This run uses the ASAP7 PDK with modified .lib files. The gates' delay, capacitance and power values were changed, so the results differ from those of the original ASAP7. The other PDK files (.lef, .gds, wire RC) are unchanged.

`config.mk`:
```
export PLATFORM = asap7
export DESIGN_NAME = ahb_slave_mux_np
export DESIGN_NICKNAME = d
export VERILOG_FILES = /design/src/rtl/ahb_mux_pkg.sv /design/src/rtl/ahb_mux_onehot_enc.sv /design/src/rtl/ahb_slave_mux_np.sv
export SDC_FILE = /design/constraint.sdc
export NUM_CORES = 1
export LEC_CHECK = 0
export BUFFER_PORTS_ARGS = -buffer_cell BUFx2_ASAP7_75t_R
export CAP_MARGIN = 30
export CORE_MARGIN = 1.5
export CORE_UTILIZATION = 47
export CORNER = TC
export CTS_CLUSTER_SIZE = 30
export DETAILED_ROUTE_END_ITERATION = 10
export PLACE_DENSITY = 0.87
export SLEW_MARGIN = 10
export SYNTH_ARGS = -nofsm -noshare
export SYNTH_HDL_FRONTEND = slang
export SYNTH_SLANG_ARGS = --single-unit
export TC_NLDM_LIB_FILES = /design/modified/asap7sc7p5t_AO_RVT_TT_nldm_211120.lib /design/modified/asap7sc7p5t_INVBUF_RVT_TT_nldm_220122.lib /design/modified/asap7sc7p5t_OA_RVT_TT_nldm_211120.lib /design/modified/asap7sc7p5t_SIMPLE_RVT_TT_nldm_211120.lib /design/modified/asap7sc7p5t_SEQ_RVT_TT_nldm_220123.lib
```
`constraint.sdc`:
```
# times in ps, capacitances in fF
create_clock -name HCLK -period 520 [get_ports HCLK]
set_input_delay 78 -clock HCLK [delete_from_list [all_inputs] [get_ports HCLK]]
set_output_delay 78 -clock HCLK [all_outputs]
set_load 5 [all_outputs]
```
`src/rtl/ahb_mux_pkg.sv`:
```
// Shared types and constants for the AHB-Lite slave response multiplexer.
// Holds the data-phase state encoding, HTRANS/HRESP encodings and the
// helper that sizes the registered port index.
package ahb_mux_pkg;

  typedef enum logic [1:0] {
    ST_IDLE  = 2'd0,
    ST_SLAVE = 2'd1,
    ST_ERR1  = 2'd2,
    ST_ERR2  = 2'd3
  } mux_state_e;

  localparam logic [1:0] HTRANS_IDLE   = 2'b00;
  localparam logic [1:0] HTRANS_BUSY   = 2'b01;
  localparam logic [1:0] HTRANS_NONSEQ = 2'b10;
  localparam logic [1:0] HTRANS_SEQ    = 2'b11;

  localparam logic HRESP_OKAY  = 1'b0;
  localparam logic HRESP_ERROR = 1'b1;

  // A single-port mux still needs a one-bit index register.
  function automatic int idxWidth(input int nports);
    return (nports <= 1) ? 1 : $clog2(nports);
  endfunction

endpackage

```
`src/rtl/ahb_mux_onehot_enc.sv`:
```
// Priority encoder from the masked HSEL vector to a port index.
// The lowest set bit wins so a faulty multi-hot decoder still yields a
// deterministic selection; valid_o is low when no bit is set.
module ahb_mux_onehot_enc
  import ahb_mux_pkg::*;
#(
  parameter int NPORTS = 10,
  parameter int IW     = idxWidth(NPORTS)
) (
  input  logic [NPORTS-1:0] sel_i,
  output logic [IW-1:0]     idx_o,
  output logic              valid_o
);

  // Scan from the top down so the last hit, the lowest index, is kept.
  always_comb begin
    idx_o   = '0;
    valid_o = 1'b0;
    for (int i = NPORTS - 1; i >= 0; i--) begin
      if (sel_i[i]) begin
        idx_o   = IW'(i);
        valid_o = 1'b1;
      end
    end
  end

endmodule

```
`src/rtl/ahb_slave_mux_np.sv`:
```
// Parametrised AHB-Lite slave-side response multiplexer with a built-in
// default slave that answers unmapped or disabled accesses with a two-cycle
// ERROR. Defining AHB_SLAVE_MUX_TIMEOUT_EN adds a stall watchdog that
// aborts a hung slave into the ERROR sequence and reports the port.
module ahb_slave_mux_np
  import ahb_mux_pkg::*;
#(
  parameter int                NPORTS         = 10,
  parameter int                DW             = 32,
  parameter logic [NPORTS-1:0] PORT_EN        = {NPORTS{1'b1}},
  parameter int                TIMEOUT_CYCLES = 256
) (
  input  logic                 HCLK,
  input  logic                 HRESETn,
  input  logic                 HREADY,
  input  logic [1:0]           HTRANS,
  input  logic [NPORTS-1:0]    HSEL,
  input  logic [NPORTS-1:0]    HREADYOUT_S,
  input  logic [NPORTS-1:0]    HRESP_S,
  input  logic [NPORTS*DW-1:0] HRDATA_S,
  output logic                 HREADYOUT,
  output logic                 HRESP,
  output logic [DW-1:0]        HRDATA,
  output logic                 TIMEOUT_PULSE,
  output logic [4:0]           TIMEOUT_PORT
);

  localparam int IW = idxWidth(NPORTS);

  mux_state_e        state_q, state_d;
  logic [IW-1:0]     sel_q, sel_d;
  logic [NPORTS-1:0] selMasked;
  logic [IW-1:0]     encIdx;
  logic              encValid;
  logic              transActive;
  logic              slvReady;
  logic              slvResp;
  logic [DW-1:0]     slvData;
  logic              abort;

  // Disabled ports are removed before encoding so they can never be selected.
  assign selMasked   = HSEL & PORT_EN;
  assign transActive = (HTRANS == HTRANS_NONSEQ) || (HTRANS == HTRANS_SEQ);

  ahb_mux_onehot_enc #(
    .NPORTS (NPORTS),
    .IW     (IW)
  ) u_enc (
    .sel_i   (selMasked),
    .idx_o   (encIdx),
    .valid_o (encValid)
  );

  assign slvReady = HREADYOUT_S[sel_q];
  assign slvResp  = HRESP_S[sel_q];
  assign slvData  = HRDATA_S[int'(sel_q)*DW +: DW];

`ifdef AHB_SLAVE_MUX_TIMEOUT_EN
  localparam int CW = $clog2(TIMEOUT_CYCLES);

  logic [CW-1:0] cnt_q, cnt_d;
  logic          pulse_q;
  logic [4:0]    port_q;

  // A slave that becomes ready on the limit cycle is not stalled, so it wins.
  assign abort = (state_q == ST_SLAVE) && !slvReady &&
                 (cnt_q == CW'(TIMEOUT_CYCLES - 1));

  // Count only cycles spent waiting on the selected slave in this data phase.
  always_comb begin
    cnt_d = '0;
    if ((state_q == ST_SLAVE) && !slvReady && !HREADY && !abort) begin
      cnt_d = cnt_q + CW'(1);
    end
  end

  // Watchdog counter, abort strobe and the port that last timed out.
  always_ff @(posedge HCLK or negedge HRESETn) begin
    if (!HRESETn) begin
      cnt_q   <= '0;
      pulse_q <= 1'b0;
      port_q  <= '0;
    end else begin
      cnt_q   <= cnt_d;
      pulse_q <= abort;
      if (abort) begin
        port_q <= 5'(sel_q);
      end
    end
  end

  assign TIMEOUT_PULSE = pulse_q;
  assign TIMEOUT_PORT  = port_q;
`else
  assign abort         = 1'b0;
  assign TIMEOUT_PULSE = 1'b0;
  assign TIMEOUT_PORT  = 5'd0;
`endif

  // Data-phase ownership and selected port registers.
  always_ff @(posedge HCLK or negedge HRESETn) begin
    if (!HRESETn) begin
      state_q <= ST_IDLE;
      sel_q   <= '0;
    end else begin
      state_q <= state_d;
      sel_q   <= sel_d;
    end
  end

  // Next state: ERR1 always completes, a watchdog abort overrides the stall,
  // otherwise a new address phase is taken whenever HREADY is high.
  always_comb begin
    state_d = state_q;
    sel_d   = sel_q;
    if (state_q == ST_ERR1) begin
      state_d = ST_ERR2;
    end else if (abort) begin
      state_d = ST_ERR1;
    end else if (HREADY) begin
      if (encValid) begin
        state_d = ST_SLAVE;
        sel_d   = encIdx;
      end else if (transActive) begin
        state_d = ST_ERR1;
      end else begin
        state_d = ST_IDLE;
      end
    end
  end

  // Response mux: the owning slave in SLAVE, the default slave otherwise.
  always_comb begin
    HREADYOUT = 1'b1;
    HRESP     = HRESP_OKAY;
    HRDATA    = '0;
    case (state_q)
      ST_SLAVE: begin
        HREADYOUT = slvReady;
        HRESP     = slvResp;
        HRDATA    = slvData;
      end
      ST_ERR1: begin
        HREADYOUT = 1'b0;
        HRESP     = HRESP_ERROR;
      end
      ST_ERR2: begin
        HRESP     = HRESP_ERROR;
      end
      default: begin
        HREADYOUT = 1'b1;
      end
    endcase
  end

  // More than one enabled select in an address phase means the decoder is broken.
  assert property (@(posedge HCLK) disable iff (!HRESETn) HREADY |-> $onehot0(selMasked));

endmodule

```
`asap7_excerpts/config.mk`:
```
# Excerpt of asap7/config.mk
# A value set with ?= is a default, which the design's own settings replace.
export DONT_USE_CELLS          = *x1p*_ASAP7* *xp*_ASAP7*
export DONT_USE_CELLS          += SDF* ICG*
export IO_PLACER_H             ?= M4
export IO_PLACER_V             ?= M5
export PLACE_DENSITY ?= 0.60
export MIN_ROUTING_LAYER       ?= M2
export MIN_CLK_ROUTING_LAYER   ?= M4
export MAX_ROUTING_LAYER       ?= M7
```
`asap7_excerpts/tech.lef`:
```
# Excerpt of asap7/lef/asap7_tech_1x_201209.lef
LAYER M2
  TYPE ROUTING ;
  DIRECTION HORIZONTAL ;
  WIDTH 0.018 ;
  PITCH 0.045 0.036 ;
END M2
LAYER M3
  TYPE ROUTING ;
  DIRECTION VERTICAL ;
  PITCH 0.036 ;
  WIDTH 0.018 ;
END M3
LAYER M4
  TYPE ROUTING ;
  DIRECTION HORIZONTAL ;
  PITCH 0.048 ;
  WIDTH 0.024 ;
END M4
LAYER M5
  TYPE ROUTING ;
  DIRECTION VERTICAL ;
  PITCH 0.048 ;
  WIDTH 0.024 ;
END M5
LAYER M6
  TYPE ROUTING ;
  DIRECTION HORIZONTAL ;
  PITCH 0.064 ;
  WIDTH 0.032 ;
END M6
LAYER M7
  TYPE ROUTING ;
  DIRECTION VERTICAL ;
  PITCH 0.064 ;
  WIDTH 0.032 ;
  TYPE ROUTING ;
  DIRECTION VERTICAL ;
END M7
# Excerpt of asap7/lef/asap7sc7p5t_28_R_1x_220121a.lef
SITE asap7sc7p5t
  CLASS CORE ;
  SIZE 0.054 BY 0.270 ;
END asap7sc7p5t
```
`asap7_excerpts/setRC.tcl`:
```
# Excerpt of asap7/setRC.tcl
# kohm/um and fF/um, for estimates until the routed wires are extracted.
set_layer_rc -layer M2 -resistance 4.62311E-02 -capacitance 1.84542E-01
set_layer_rc -layer M3 -resistance 3.63251E-02 -capacitance 1.53955E-01
set_layer_rc -layer M4 -resistance 2.03083E-02 -capacitance 1.89434E-01
set_layer_rc -layer M5 -resistance 1.93005E-02 -capacitance 1.71593E-01
set_layer_rc -layer M6 -resistance 1.18619E-02 -capacitance 1.76146E-01
set_layer_rc -layer M7 -resistance 1.25311E-02 -capacitance 1.47030E-01
set_wire_rc -signal -resistance 3.23151E-02 -capacitance 1.73323E-01
set_wire_rc -clock -resistance 5.13971E-02 -capacitance 1.44549E-01
```
`asap7_excerpts/modified/cells.lib`:
```
/* modified .lib (not the original values) */
/* An excerpt, not the whole library; the values are the modified ones that the flow read. Cells:
   for some kinds of gate, the type with the most total area after synthesis. It also covers part of
   the worst setup path after layout. Some of that path's arcs have their delay table, with only the
   index points near the path's slews and loads. Of an arc's conditions, only those that set its
   delay on the path are kept. Further tables are examples, with their first few index points only.
   Units and nominal conditions, the same in each file, are given once. Everything else is left out.
   */
/* /design/modified/asap7sc7p5t_AO_RVT_TT_nldm_211120.lib (modified) */
library (asap7sc7p5t_AO_RVT_TT_nldm_211120) {
  delay_model : table_lookup;
  capacitive_load_unit (1,ff);
  leakage_power_unit : "1pW";
  time_unit : "1ps";
  voltage_unit : "1V";
  nom_voltage : 0.7;
  lu_table_template (delay_template_7x7_x1) {
    variable_1 : input_net_transition;
    variable_2 : total_output_net_capacitance;
  }
  power_lut_template (power_template_7x7_x1) {
    variable_1 : input_transition_time;
    variable_2 : total_output_net_capacitance;
  }
  cell (AO21x1_ASAP7_75t_R) {
    area : 0.08748;
    leakage_power () {
      value : 162.586;
    }
    pin (Y) {
      direction : output;
      function : "(A1 * A2) + (B)";
      timing () {
        related_pin : "B";
        timing_sense : positive_unate;
        timing_type : combinational;
        when : "(!A1 * A2)";
        cell_fall (delay_template_7x7_x1) {
          index_1 ("5, 10");
          index_2 ("0.72, 1.44, 2.88");
          values ( \
            "18.5209, 21.2365, 25.9238", \
            "19.632, 22.3478, 27.0323" \
          );
        }
      }
      internal_power () {
        related_pin : "B";
        when : "(!A1 * !A2)";
        rise_power (power_template_7x7_x1) {
          index_1 ("5, 10");
          index_2 ("0.72, 1.44, 2.88");
          values ( \
            "0.162726, 0.169253, 0.174596", \
            "0.156028, 0.162187, 0.167727" \
          );
        }
      }
    }
    pin (A1) {
      direction : input;
      capacitance : 0.639429;
      rise_capacitance : 0.639429;
      fall_capacitance : 0.629601;
    }
    pin (A2) {
      direction : input;
      capacitance : 0.655523;
      rise_capacitance : 0.655523;
      fall_capacitance : 0.655051;
    }
    pin (B) {
      direction : input;
      capacitance : 0.656348;
      rise_capacitance : 0.649186;
      fall_capacitance : 0.656348;
    }
  }
}
/* /design/modified/asap7sc7p5t_INVBUF_RVT_TT_nldm_220122.lib (modified) */
library (asap7sc7p5t_INVBUF_RVT_TT_nldm_211120) {
  lu_table_template (delay_template_7x7_x1) {
    variable_1 : input_net_transition;
    variable_2 : total_output_net_capacitance;
  }
  cell (BUFx12f_ASAP7_75t_R) {
    area : 0.26244;
    pin (Y) {
      direction : output;
      function : "A";
      timing () {
        related_pin : "A";
        timing_sense : positive_unate;
        timing_type : combinational;
        cell_fall (delay_template_7x7_x1) {
          index_1 ("20, 40");
          index_2 ("23.04, 46.08, 92.16");
          values ( \
            "37.1207, 46.4191, 64.073", \
            "45.3039, 54.6948, 72.4275" \
          );
        }
      }
    }
    pin (A) {
      direction : input;
      capacitance : 1.85088;
      rise_capacitance : 1.85088;
      fall_capacitance : 1.84971;
    }
  }
  cell (BUFx2_ASAP7_75t_R) {
    area : 0.0729;
    leakage_power () {
      value : 276.945;
    }
    pin (Y) {
      direction : output;
      function : "A";
      timing () {
        related_pin : "A";
        timing_sense : positive_unate;
        timing_type : combinational;
        cell_fall (delay_template_7x7_x1) {
          index_1 ("10, 20, 40");
          index_2 ("2.88, 5.76");
          values ( \
            "30.8889, 37.8892", \
            "35.6694, 42.5806", \
            "44.4507, 51.4786" \
          );
        }
      }
    }
    pin (A) {
      direction : input;
      capacitance : 0.42208;
      rise_capacitance : 0.42208;
      fall_capacitance : 0.422042;
    }
  }
  cell (INVx1_ASAP7_75t_R) {
    area : 0.04374;
    leakage_power () {
      value : 135.571;
    }
    pin (Y) {
      direction : output;
      function : "!A";
      timing () {
        related_pin : "A";
        timing_sense : negative_unate;
        timing_type : combinational;
        cell_rise (delay_template_7x7_x1) {
          index_1 ("5, 10");
          index_2 ("0.72, 1.44");
          values ( \
            "10.7061, 15.2539", \
            "13.484, 18.0046" \
          );
        }
      }
    }
    pin (A) {
      direction : input;
      capacitance : 0.570334;
      rise_capacitance : 0.570334;
      fall_capacitance : 0.570075;
    }
  }
}
/* /design/modified/asap7sc7p5t_OA_RVT_TT_nldm_211120.lib (modified) */
library (asap7sc7p5t_OA_RVT_TT_nldm_211120) {
  lu_table_template (delay_template_7x7_x1) {
    variable_1 : input_net_transition;
    variable_2 : total_output_net_capacitance;
  }
  cell (OA221x2_ASAP7_75t_R) {
    area : 0.23328;
    leakage_power () {
      value : 531.452;
    }
    pin (Y) {
      direction : output;
      function : "(A1 * B1 * C) + (A1 * B2 * C) + (A2 * B1 * C) + (A2 * B2 * C)";
      timing () {
        related_pin : "A2";
        timing_sense : positive_unate;
        timing_type : combinational;
        when : "(!A1 * B1 * B2 * C)";
        cell_fall (delay_template_7x7_x1) {
          index_1 ("10, 20, 40");
          index_2 ("1.44, 2.88");
          values ( \
            "58.5151, 64.5639", \
            "62.8775, 68.9285", \
            "73.1963, 79.1526" \
          );
        }
      }
    }
    pin (A1) {
      direction : input;
      capacitance : 0.831412;
      rise_capacitance : 0.831412;
      fall_capacitance : 0.82321;
    }
    pin (A2) {
      direction : input;
      capacitance : 0.890983;
      rise_capacitance : 0.890983;
      fall_capacitance : 0.875603;
    }
    pin (B1) {
      direction : input;
      capacitance : 0.81369;
      rise_capacitance : 0.81369;
      fall_capacitance : 0.806595;
    }
    pin (B2) {
      direction : input;
      capacitance : 0.876053;
      rise_capacitance : 0.876053;
      fall_capacitance : 0.862116;
    }
    pin (C) {
      direction : input;
      capacitance : 0.862199;
      rise_capacitance : 0.86169;
      fall_capacitance : 0.862199;
    }
  }
}
/* /design/modified/asap7sc7p5t_SIMPLE_RVT_TT_nldm_211120.lib (modified) */
library (asap7sc7p5t_SIMPLE_RVT_TT_nldm_211120) {
  lu_table_template (delay_template_7x7_x1) {
    variable_1 : input_net_transition;
    variable_2 : total_output_net_capacitance;
  }
  power_lut_template (power_template_7x7_x1) {
    variable_1 : input_transition_time;
    variable_2 : total_output_net_capacitance;
  }
  cell (AND2x2_ASAP7_75t_R) {
    area : 0.08748;
    leakage_power () {
      value : 329.529;
    }
    pin (Y) {
      direction : output;
      function : "(A * B)";
      timing () {
        related_pin : "A";
        timing_sense : positive_unate;
        timing_type : combinational;
        cell_fall (delay_template_7x7_x1) {
          index_1 ("40, 80, 160");
          index_2 ("1.44, 2.88");
          values ( \
            "28.5336, 31.3829", \
            "37.3885, 40.4481", \
            "49.8618, 53.2482" \
          );
        }
      }
      internal_power () {
        related_pin : "B";
        rise_power (power_template_7x7_x1) {
          index_1 ("5, 10");
          index_2 ("1.44, 2.88");
          values ( \
            "0.187354, 0.195836", \
            "0.183735, 0.192124" \
          );
        }
      }
    }
    pin (A) {
      direction : input;
      capacitance : 0.41566;
      rise_capacitance : 0.41566;
      fall_capacitance : 0.404289;
    }
    pin (B) {
      direction : input;
      capacitance : 0.452637;
      rise_capacitance : 0.452381;
      fall_capacitance : 0.452637;
    }
  }
  cell (NAND2x1_ASAP7_75t_R) {
    area : 0.08748;
    leakage_power () {
      value : 134.116;
    }
    pin (Y) {
      direction : output;
      function : "(!A) + (!B)";
      timing () {
        related_pin : "A";
        timing_sense : negative_unate;
        timing_type : combinational;
        cell_rise (delay_template_7x7_x1) {
          index_1 ("5, 10, 20");
          index_2 ("0.72, 1.44");
          values ( \
            "11.6224, 14.9423", \
            "13.5436, 16.9725", \
            "17.6408, 21.005" \
          );
        }
      }
    }
    pin (A) {
      direction : input;
      capacitance : 1.01989;
      rise_capacitance : 1.01989;
      fall_capacitance : 0.98259;
    }
    pin (B) {
      direction : input;
      capacitance : 1.02004;
      rise_capacitance : 1.01851;
      fall_capacitance : 1.02004;
    }
  }
  cell (NOR2x1_ASAP7_75t_R) {
    area : 0.08748;
    leakage_power () {
      value : 110.785;
    }
    pin (Y) {
      direction : output;
      function : "(!A * !B)";
      timing () {
        related_pin : "A";
        timing_sense : negative_unate;
        timing_type : combinational;
        cell_rise (delay_template_7x7_x1) {
          index_1 ("5, 10");
          index_2 ("0.72, 1.44, 2.88");
          values ( \
            "14.2441, 18.55, 27.0328", \
            "16.5517, 20.8917, 29.4186" \
          );
        }
      }
    }
    pin (A) {
      direction : input;
      capacitance : 1.17159;
      rise_capacitance : 1.12758;
      fall_capacitance : 1.17159;
    }
    pin (B) {
      direction : input;
      capacitance : 1.1901;
      rise_capacitance : 1.1901;
      fall_capacitance : 1.18721;
    }
  }
  cell (OR2x2_ASAP7_75t_R) {
    area : 0.08748;
    leakage_power () {
      value : 381.472;
    }
    pin (Y) {
      direction : output;
      function : "(A) + (B)";
      timing () {
        related_pin : "A";
        timing_sense : positive_unate;
        timing_type : combinational;
        cell_rise (delay_template_7x7_x1) {
          index_1 ("5, 10, 20");
          index_2 ("1.44, 2.88");
          values ( \
            "28.409, 33.5891", \
            "31.1177, 36.3224", \
            "36.2882, 41.4256" \
          );
        }
      }
      internal_power () {
        related_pin : "B";
        rise_power (power_template_7x7_x1) {
          index_1 ("5, 10");
          index_2 ("1.44, 2.88");
          values ( \
            "0.29963, 0.314909", \
            "0.29282, 0.307984" \
          );
        }
      }
    }
    pin (A) {
      direction : input;
      capacitance : 0.486448;
      rise_capacitance : 0.47564;
      fall_capacitance : 0.486448;
    }
    pin (B) {
      direction : input;
      capacitance : 0.499933;
      rise_capacitance : 0.499933;
      fall_capacitance : 0.498777;
    }
  }
  cell (TIEHIx1_ASAP7_75t_R) {
    area : 0.04374;
    leakage_power () {
      value : 1.30648;
    }
    pin (H) {
      direction : output;
      function : "1";
    }
  }
}
/* /design/modified/asap7sc7p5t_SEQ_RVT_TT_nldm_220123.lib (modified) */
library (asap7sc7p5t_SEQ_RVT_TT_nldm_220123) {
  lu_table_template (delay_template_7x7) {
    variable_1 : input_net_transition;
    variable_2 : total_output_net_capacitance;
  }
  cell (DFFASRHQNx1_ASAP7_75t_R) {
    area : 0.37908;
    leakage_power () {
      value : 389.549;
    }
    pin (QN) {
      direction : output;
      function : "IQN";
      timing () {
        related_pin : "CLK";
        timing_sense : non_unate;
        timing_type : rising_edge;
        cell_fall (delay_template_7x7) {
          index_1 ("10, 20");
          index_2 ("0.72, 1.44");
          values ( \
            "61.0514, 67.6394", \
            "64.8453, 71.4351" \
          );
        }
      }
    }
    pin (CLK) {
      direction : input;
      capacitance : 0.388835;
      rise_capacitance : 0.388835;
      fall_capacitance : 0.387321;
    }
    pin (D) {
      direction : input;
      capacitance : 0.47181;
      rise_capacitance : 0.47181;
      fall_capacitance : 0.469354;
    }
    pin (RESETN) {
      direction : input;
      capacitance : 0.621424;
      rise_capacitance : 0.621424;
      fall_capacitance : 0.619352;
    }
    pin (SETN) {
      direction : input;
      capacitance : 0.906738;
      rise_capacitance : 0.904882;
      fall_capacitance : 0.906738;
    }
    ff (IQN,IQNN) {
      clear : "!SETN";
      clocked_on : "CLK";
      next_state : "!D";
      preset : "!RESETN";
    }
  }
}
```
(results with the modified .lib)
# Use of the excerpt's cells after synthesis
# synth_cells_by_type
cell,count,total_area_um2
AO21x1,116,10.148
AND2x2,111,9.710
OR2x2,75,6.561
OA221x2,27,6.299
BUFx2,62,4.520
DFFASRHQNx1,6,2.274
NAND2x1,24,2.100
INVx1,11,0.481
NOR2x1,3,0.262
TIEHIx1,1,0.044
types not in the excerpt (23),188,24.334
total,624,66.733

# Worst setup path after layout, arc by arc
# With extracted wires. A load is pins plus wire; the timer also models wire resistance, so a delay can differ from the table's value at that load.
# layout_path_start
path_type,register -> output
launch_clk_at_ps,59.6
# layout_arcs
cell,arc,edges,wire_delay_in_ps,input_transition_ps,load_cap_fF,arc_delay_ps
DFFASRHQNx1,CLK->QN,rise->fall,0.0,14.0,1.06,65.6
BUFx6f,A->Y,fall->fall,0.1,27.1,8.91,36.4
BUFx12f,A->Y,fall->fall,0.8,21.5,39.55,34.9
AND2x2,A->Y,fall->fall,23.4,82.6,0.74,36.3
AO21x1,B->Y,fall->fall,0.1,9.3,0.98,20.4
OA221x2,A2->Y,fall->fall,0.1,11.8,1.99,61.5
OA221x2,A2->Y,fall->fall,0.5,25.5,0.46,61.6
BUFx2,A->Y,fall->fall,0.0,16.0,5.47,39.6
# layout_capture
t_arrival_ps,441.6
required_ps,442.0
slack_ps,0.4

(results with the modified .lib)
==> out/results.tsv <==
stage	metric	value	unit
status	status	complete, no violations	
routing	dr_total_vias	7953	
setup_path	crit_chain	BUFx6f, BUFx12f, AND2x2, AO21x1, OA221x2, OA221x2, BUFx2	
pwr	powerDensity	3830	mW/mm^2
setup_path	crit_family	compound AO/OA/AOI/OAI gates	
worst_hold_path	hold_path.class	in -> async	
sta	slew_viol_final	0	
die	initial_core_util	48.4	%
die	core-area	138	sq um
sta	hold_viol_final	0	
die	row_count	43	
routing	drt-m2-wl	831	microns
cells_and_area	utilization	69.7	%
cts	path_clk_slew	14	ps
cts	cts_max_level	1	
cts	cts_tree	built	
cells_and_area	num-fill-cells	759	
logic_synthesis	synth-seq-area-share	3.41	%
cells_and_area	syn_to_final_growth	44.0	%
sta	fmax	1920	MHz
sta	rsz0062_at_grt	yes	
place	dp_hpwl	2340	microns
routing	final_antenna_net_count	0	
routing	drtIter0Drc	226	
place	gp_congestion	0.633	
setup_path	startpoint_type	flip-flop	
logic_synthesis	syn-cell-area	66.7	sq um
setup_path	critical_path_class	reg -> out	
die	ios	395	
place	port_buffers	387	
run	drv_cap	0	
global_route	grt_max_degree	69	
global_route	overflow	0	
logic_synthesis	yosys_warnings	1	
die	die_area	222	sq um
routing	m4_length	499	microns
global_route	grt_pass1_vias	7362	
sta	fin_tns_setup	0	ps
cts	clock_latency	60	ps
routing	drc	0	
sta	setup_viol	0	
cts	cts_root_buf	BUFx4	
logic_synthesis	yosysTopAreaCell	AO21x1	
setup_path	end_kind	primary output	
setup_path	cp_max_fo	68	
sta	finalCriticalPeriod	520	ps
setup_path	worst_path_most_repeated_cell	OA221x2	
cts	cts_inserted_buffers	3	
setup_path	crit_buf_inv	3	
logic_synthesis	synth_area_leaders	AO21x1, AND2x2, OR2x2, OA221x2, OAI21x1	
logic_synthesis	ys_ff_latch	6	
cts	cts_max_path_buffers	2	
sta	fin_ws	0.438	ps
setup_path	cp_slowest_cell	DFFASRHQNx1	
cells_and_area	num_antenna_cells	0	
routing	routed_via_density	7.47	
global_route	grt_pass1_wl	4000	microns
logic_synthesis	yosysTopAreaCellShare	15.2	%
sta	fin_crit_sh	99.9	%
sta	clock_skew	1.17	ps
cells_and_area	layout.nets	1335	
setup_path	arrival	442	ps
place	place_ws	42.6	ps
setup_path	cpPeakStageDelay	66	ps
pwr	p_leak	0.163	uW
global_route	grtUsageTotal	14.0	%
routing	wl_per_cell	2.59	microns
logic_synthesis	synth_area_per_cell	0.107	sq um
setup_path	crit_required	442	ps
pwr	worst_ir_drop_vdd	1.55	mV
sta	tightest_slew	178	ps
logic_synthesis	synthDistinctLibCells	33	
die	die_y	14.9	microns
die	die_w	14.9	microns
routing	routed_wl	2760	microns
sta	relSlewSlack	44.3	%
routing	drtPass1Iterations	4	
routing	wl_m3	1070	microns
cells_and_area	drive_above_1_share	69.1	%
logic_synthesis	synth_cells	624	
cts	clock-sinks	6	
[sequential cells by signal, summed over array words and instances (netlist names)]
signal   cells
sel_q        4
state_q      2
[layer usage]
| layer | track usage [%] | part of all wire [%] | vias up |
|---|---|---|---|
| M1 | - | - | 2973 |
| M2 | 28.0 | 30 | 3840 |
| M3 | 23.2 | 39 | 872 |
| M4 | 8.49 | 18 | 266 |
| M5 | 10.2 | 13 | 2 |
| M6 | 0 | 0 | 0 |
| M7 | 0 | 0 | - |
[power breakdown]
group          switching [uW]  leakage (uW)  total, uW  internal [uW]
logic                     141         0.161        338            197
registers                1.18       0.00130       15.7           14.5
clock network            3.97      0.000727       14.4           10.4
[synth_stat cells]
library cell	instances
AND2x2	111
AND2x4	1
AND3x1	2
AND5x1	1
AO211x2	1
AO21x1	116
AO221x1	19
AO31x2	1
AO32x1	1
AOI21x1	40
AOI221x1	21
BUFx2	62
BUFx3	6
BUFx4f	2
BUFx6f	2
DFFASRHQNx1	6
INVx1	11
INVx3	1
INVx5	1
NAND2x1	24
NAND2x2	2
NOR2x1	3
NOR2x2	1
OA211x2	34
OA21x2	2
OA221x2	27
OA22x2	1
OAI21x1	45
OR2x2	75
OR4x1	2
OR4x2	1
TIEHIx1	1
TIELOx1	1
[layout make-up]
| cell class | count | area [sq um] | area share (%) |
|---|---|---|---|
| Multi-Input combinational cell | 531 | 58.3 | 60.6 |
| Tie cell | 12 | 0.525 | 0.546 |
| Sequential cell | 6 | 2.27 | 2.37 |
| Timing Repair Buffer | 413 | 31.4 | 32.7 |
| Inverter | 13 | 0.787 | 0.819 |
| Clock buffer | 3 | 0.306 | 0.319 |
| Tap cell | 86 | 2.51 | 2.61 |
[kinds of logic (layout without fill, tap and decap cells)]
family / count (synthesis) / count (layout) / synth area share (%)
other: 2 / 12 / 0.131
and+or+nand+nor: 223 / 223 / 29.7
buffers and inverters: 85 / 429 / 9.33
DFF: 6 / 6 / 3.41
AOI/OAI and AO/OA: 308 / 308 / 57.4
[cells in the final DEF (no fill, tap or decap), drive strengths merged, types with 2 or more instances in the layout]
cell type    n
BUF        416
AO21       116
AND2       112
OR2         75
OAI21       45
AOI21       40
OA211       34
OA221       27
NAND2       26
AOI221      21
AO221       19
INV         13
TIELO        6
DFFASRHQN    6
TIEHI        6
NOR2         4
OR4          3
AND3         2
OA21         2
[final timing paths]
kind                                  from         end  slack [ps]  cells past startpoint
worst max-delay path              sel_q[0]  HRDATA[24]         0.4                      7
worst min-delay path               HRESETn  state_q[1]          13                      1
worst max register to register  state_q[0]    sel_q[1]         215                      4
worst min register to register  state_q[1]  state_q[1]          93                      2
max in group asynchronous          HRESETn    sel_q[2]         495                      1
min in group HCLK                HTRANS[1]  state_q[1]          49                      3
[what timing repair did]
item	CTS	global route
setup buffers	1	0
hold buffers	0	0
pin swaps	0	1
setup endpoints to repair	26	15
gates resized for setup	4	7
[stage by stage]
stage	cells	hold WS [ps]	total power [uW]	instance area [sq um]
after global routing	1064	13.8	379	96.1
final	1064	12.9	368	96.1
after global placement	1060	77.2	347	95.2
after detailed placement	1060	77.6	349	95.2
after CTS	1064	13.1	366	95.8
after floorplan	634	54.1	272	67.2
Power figures use the tool's default switching activity.
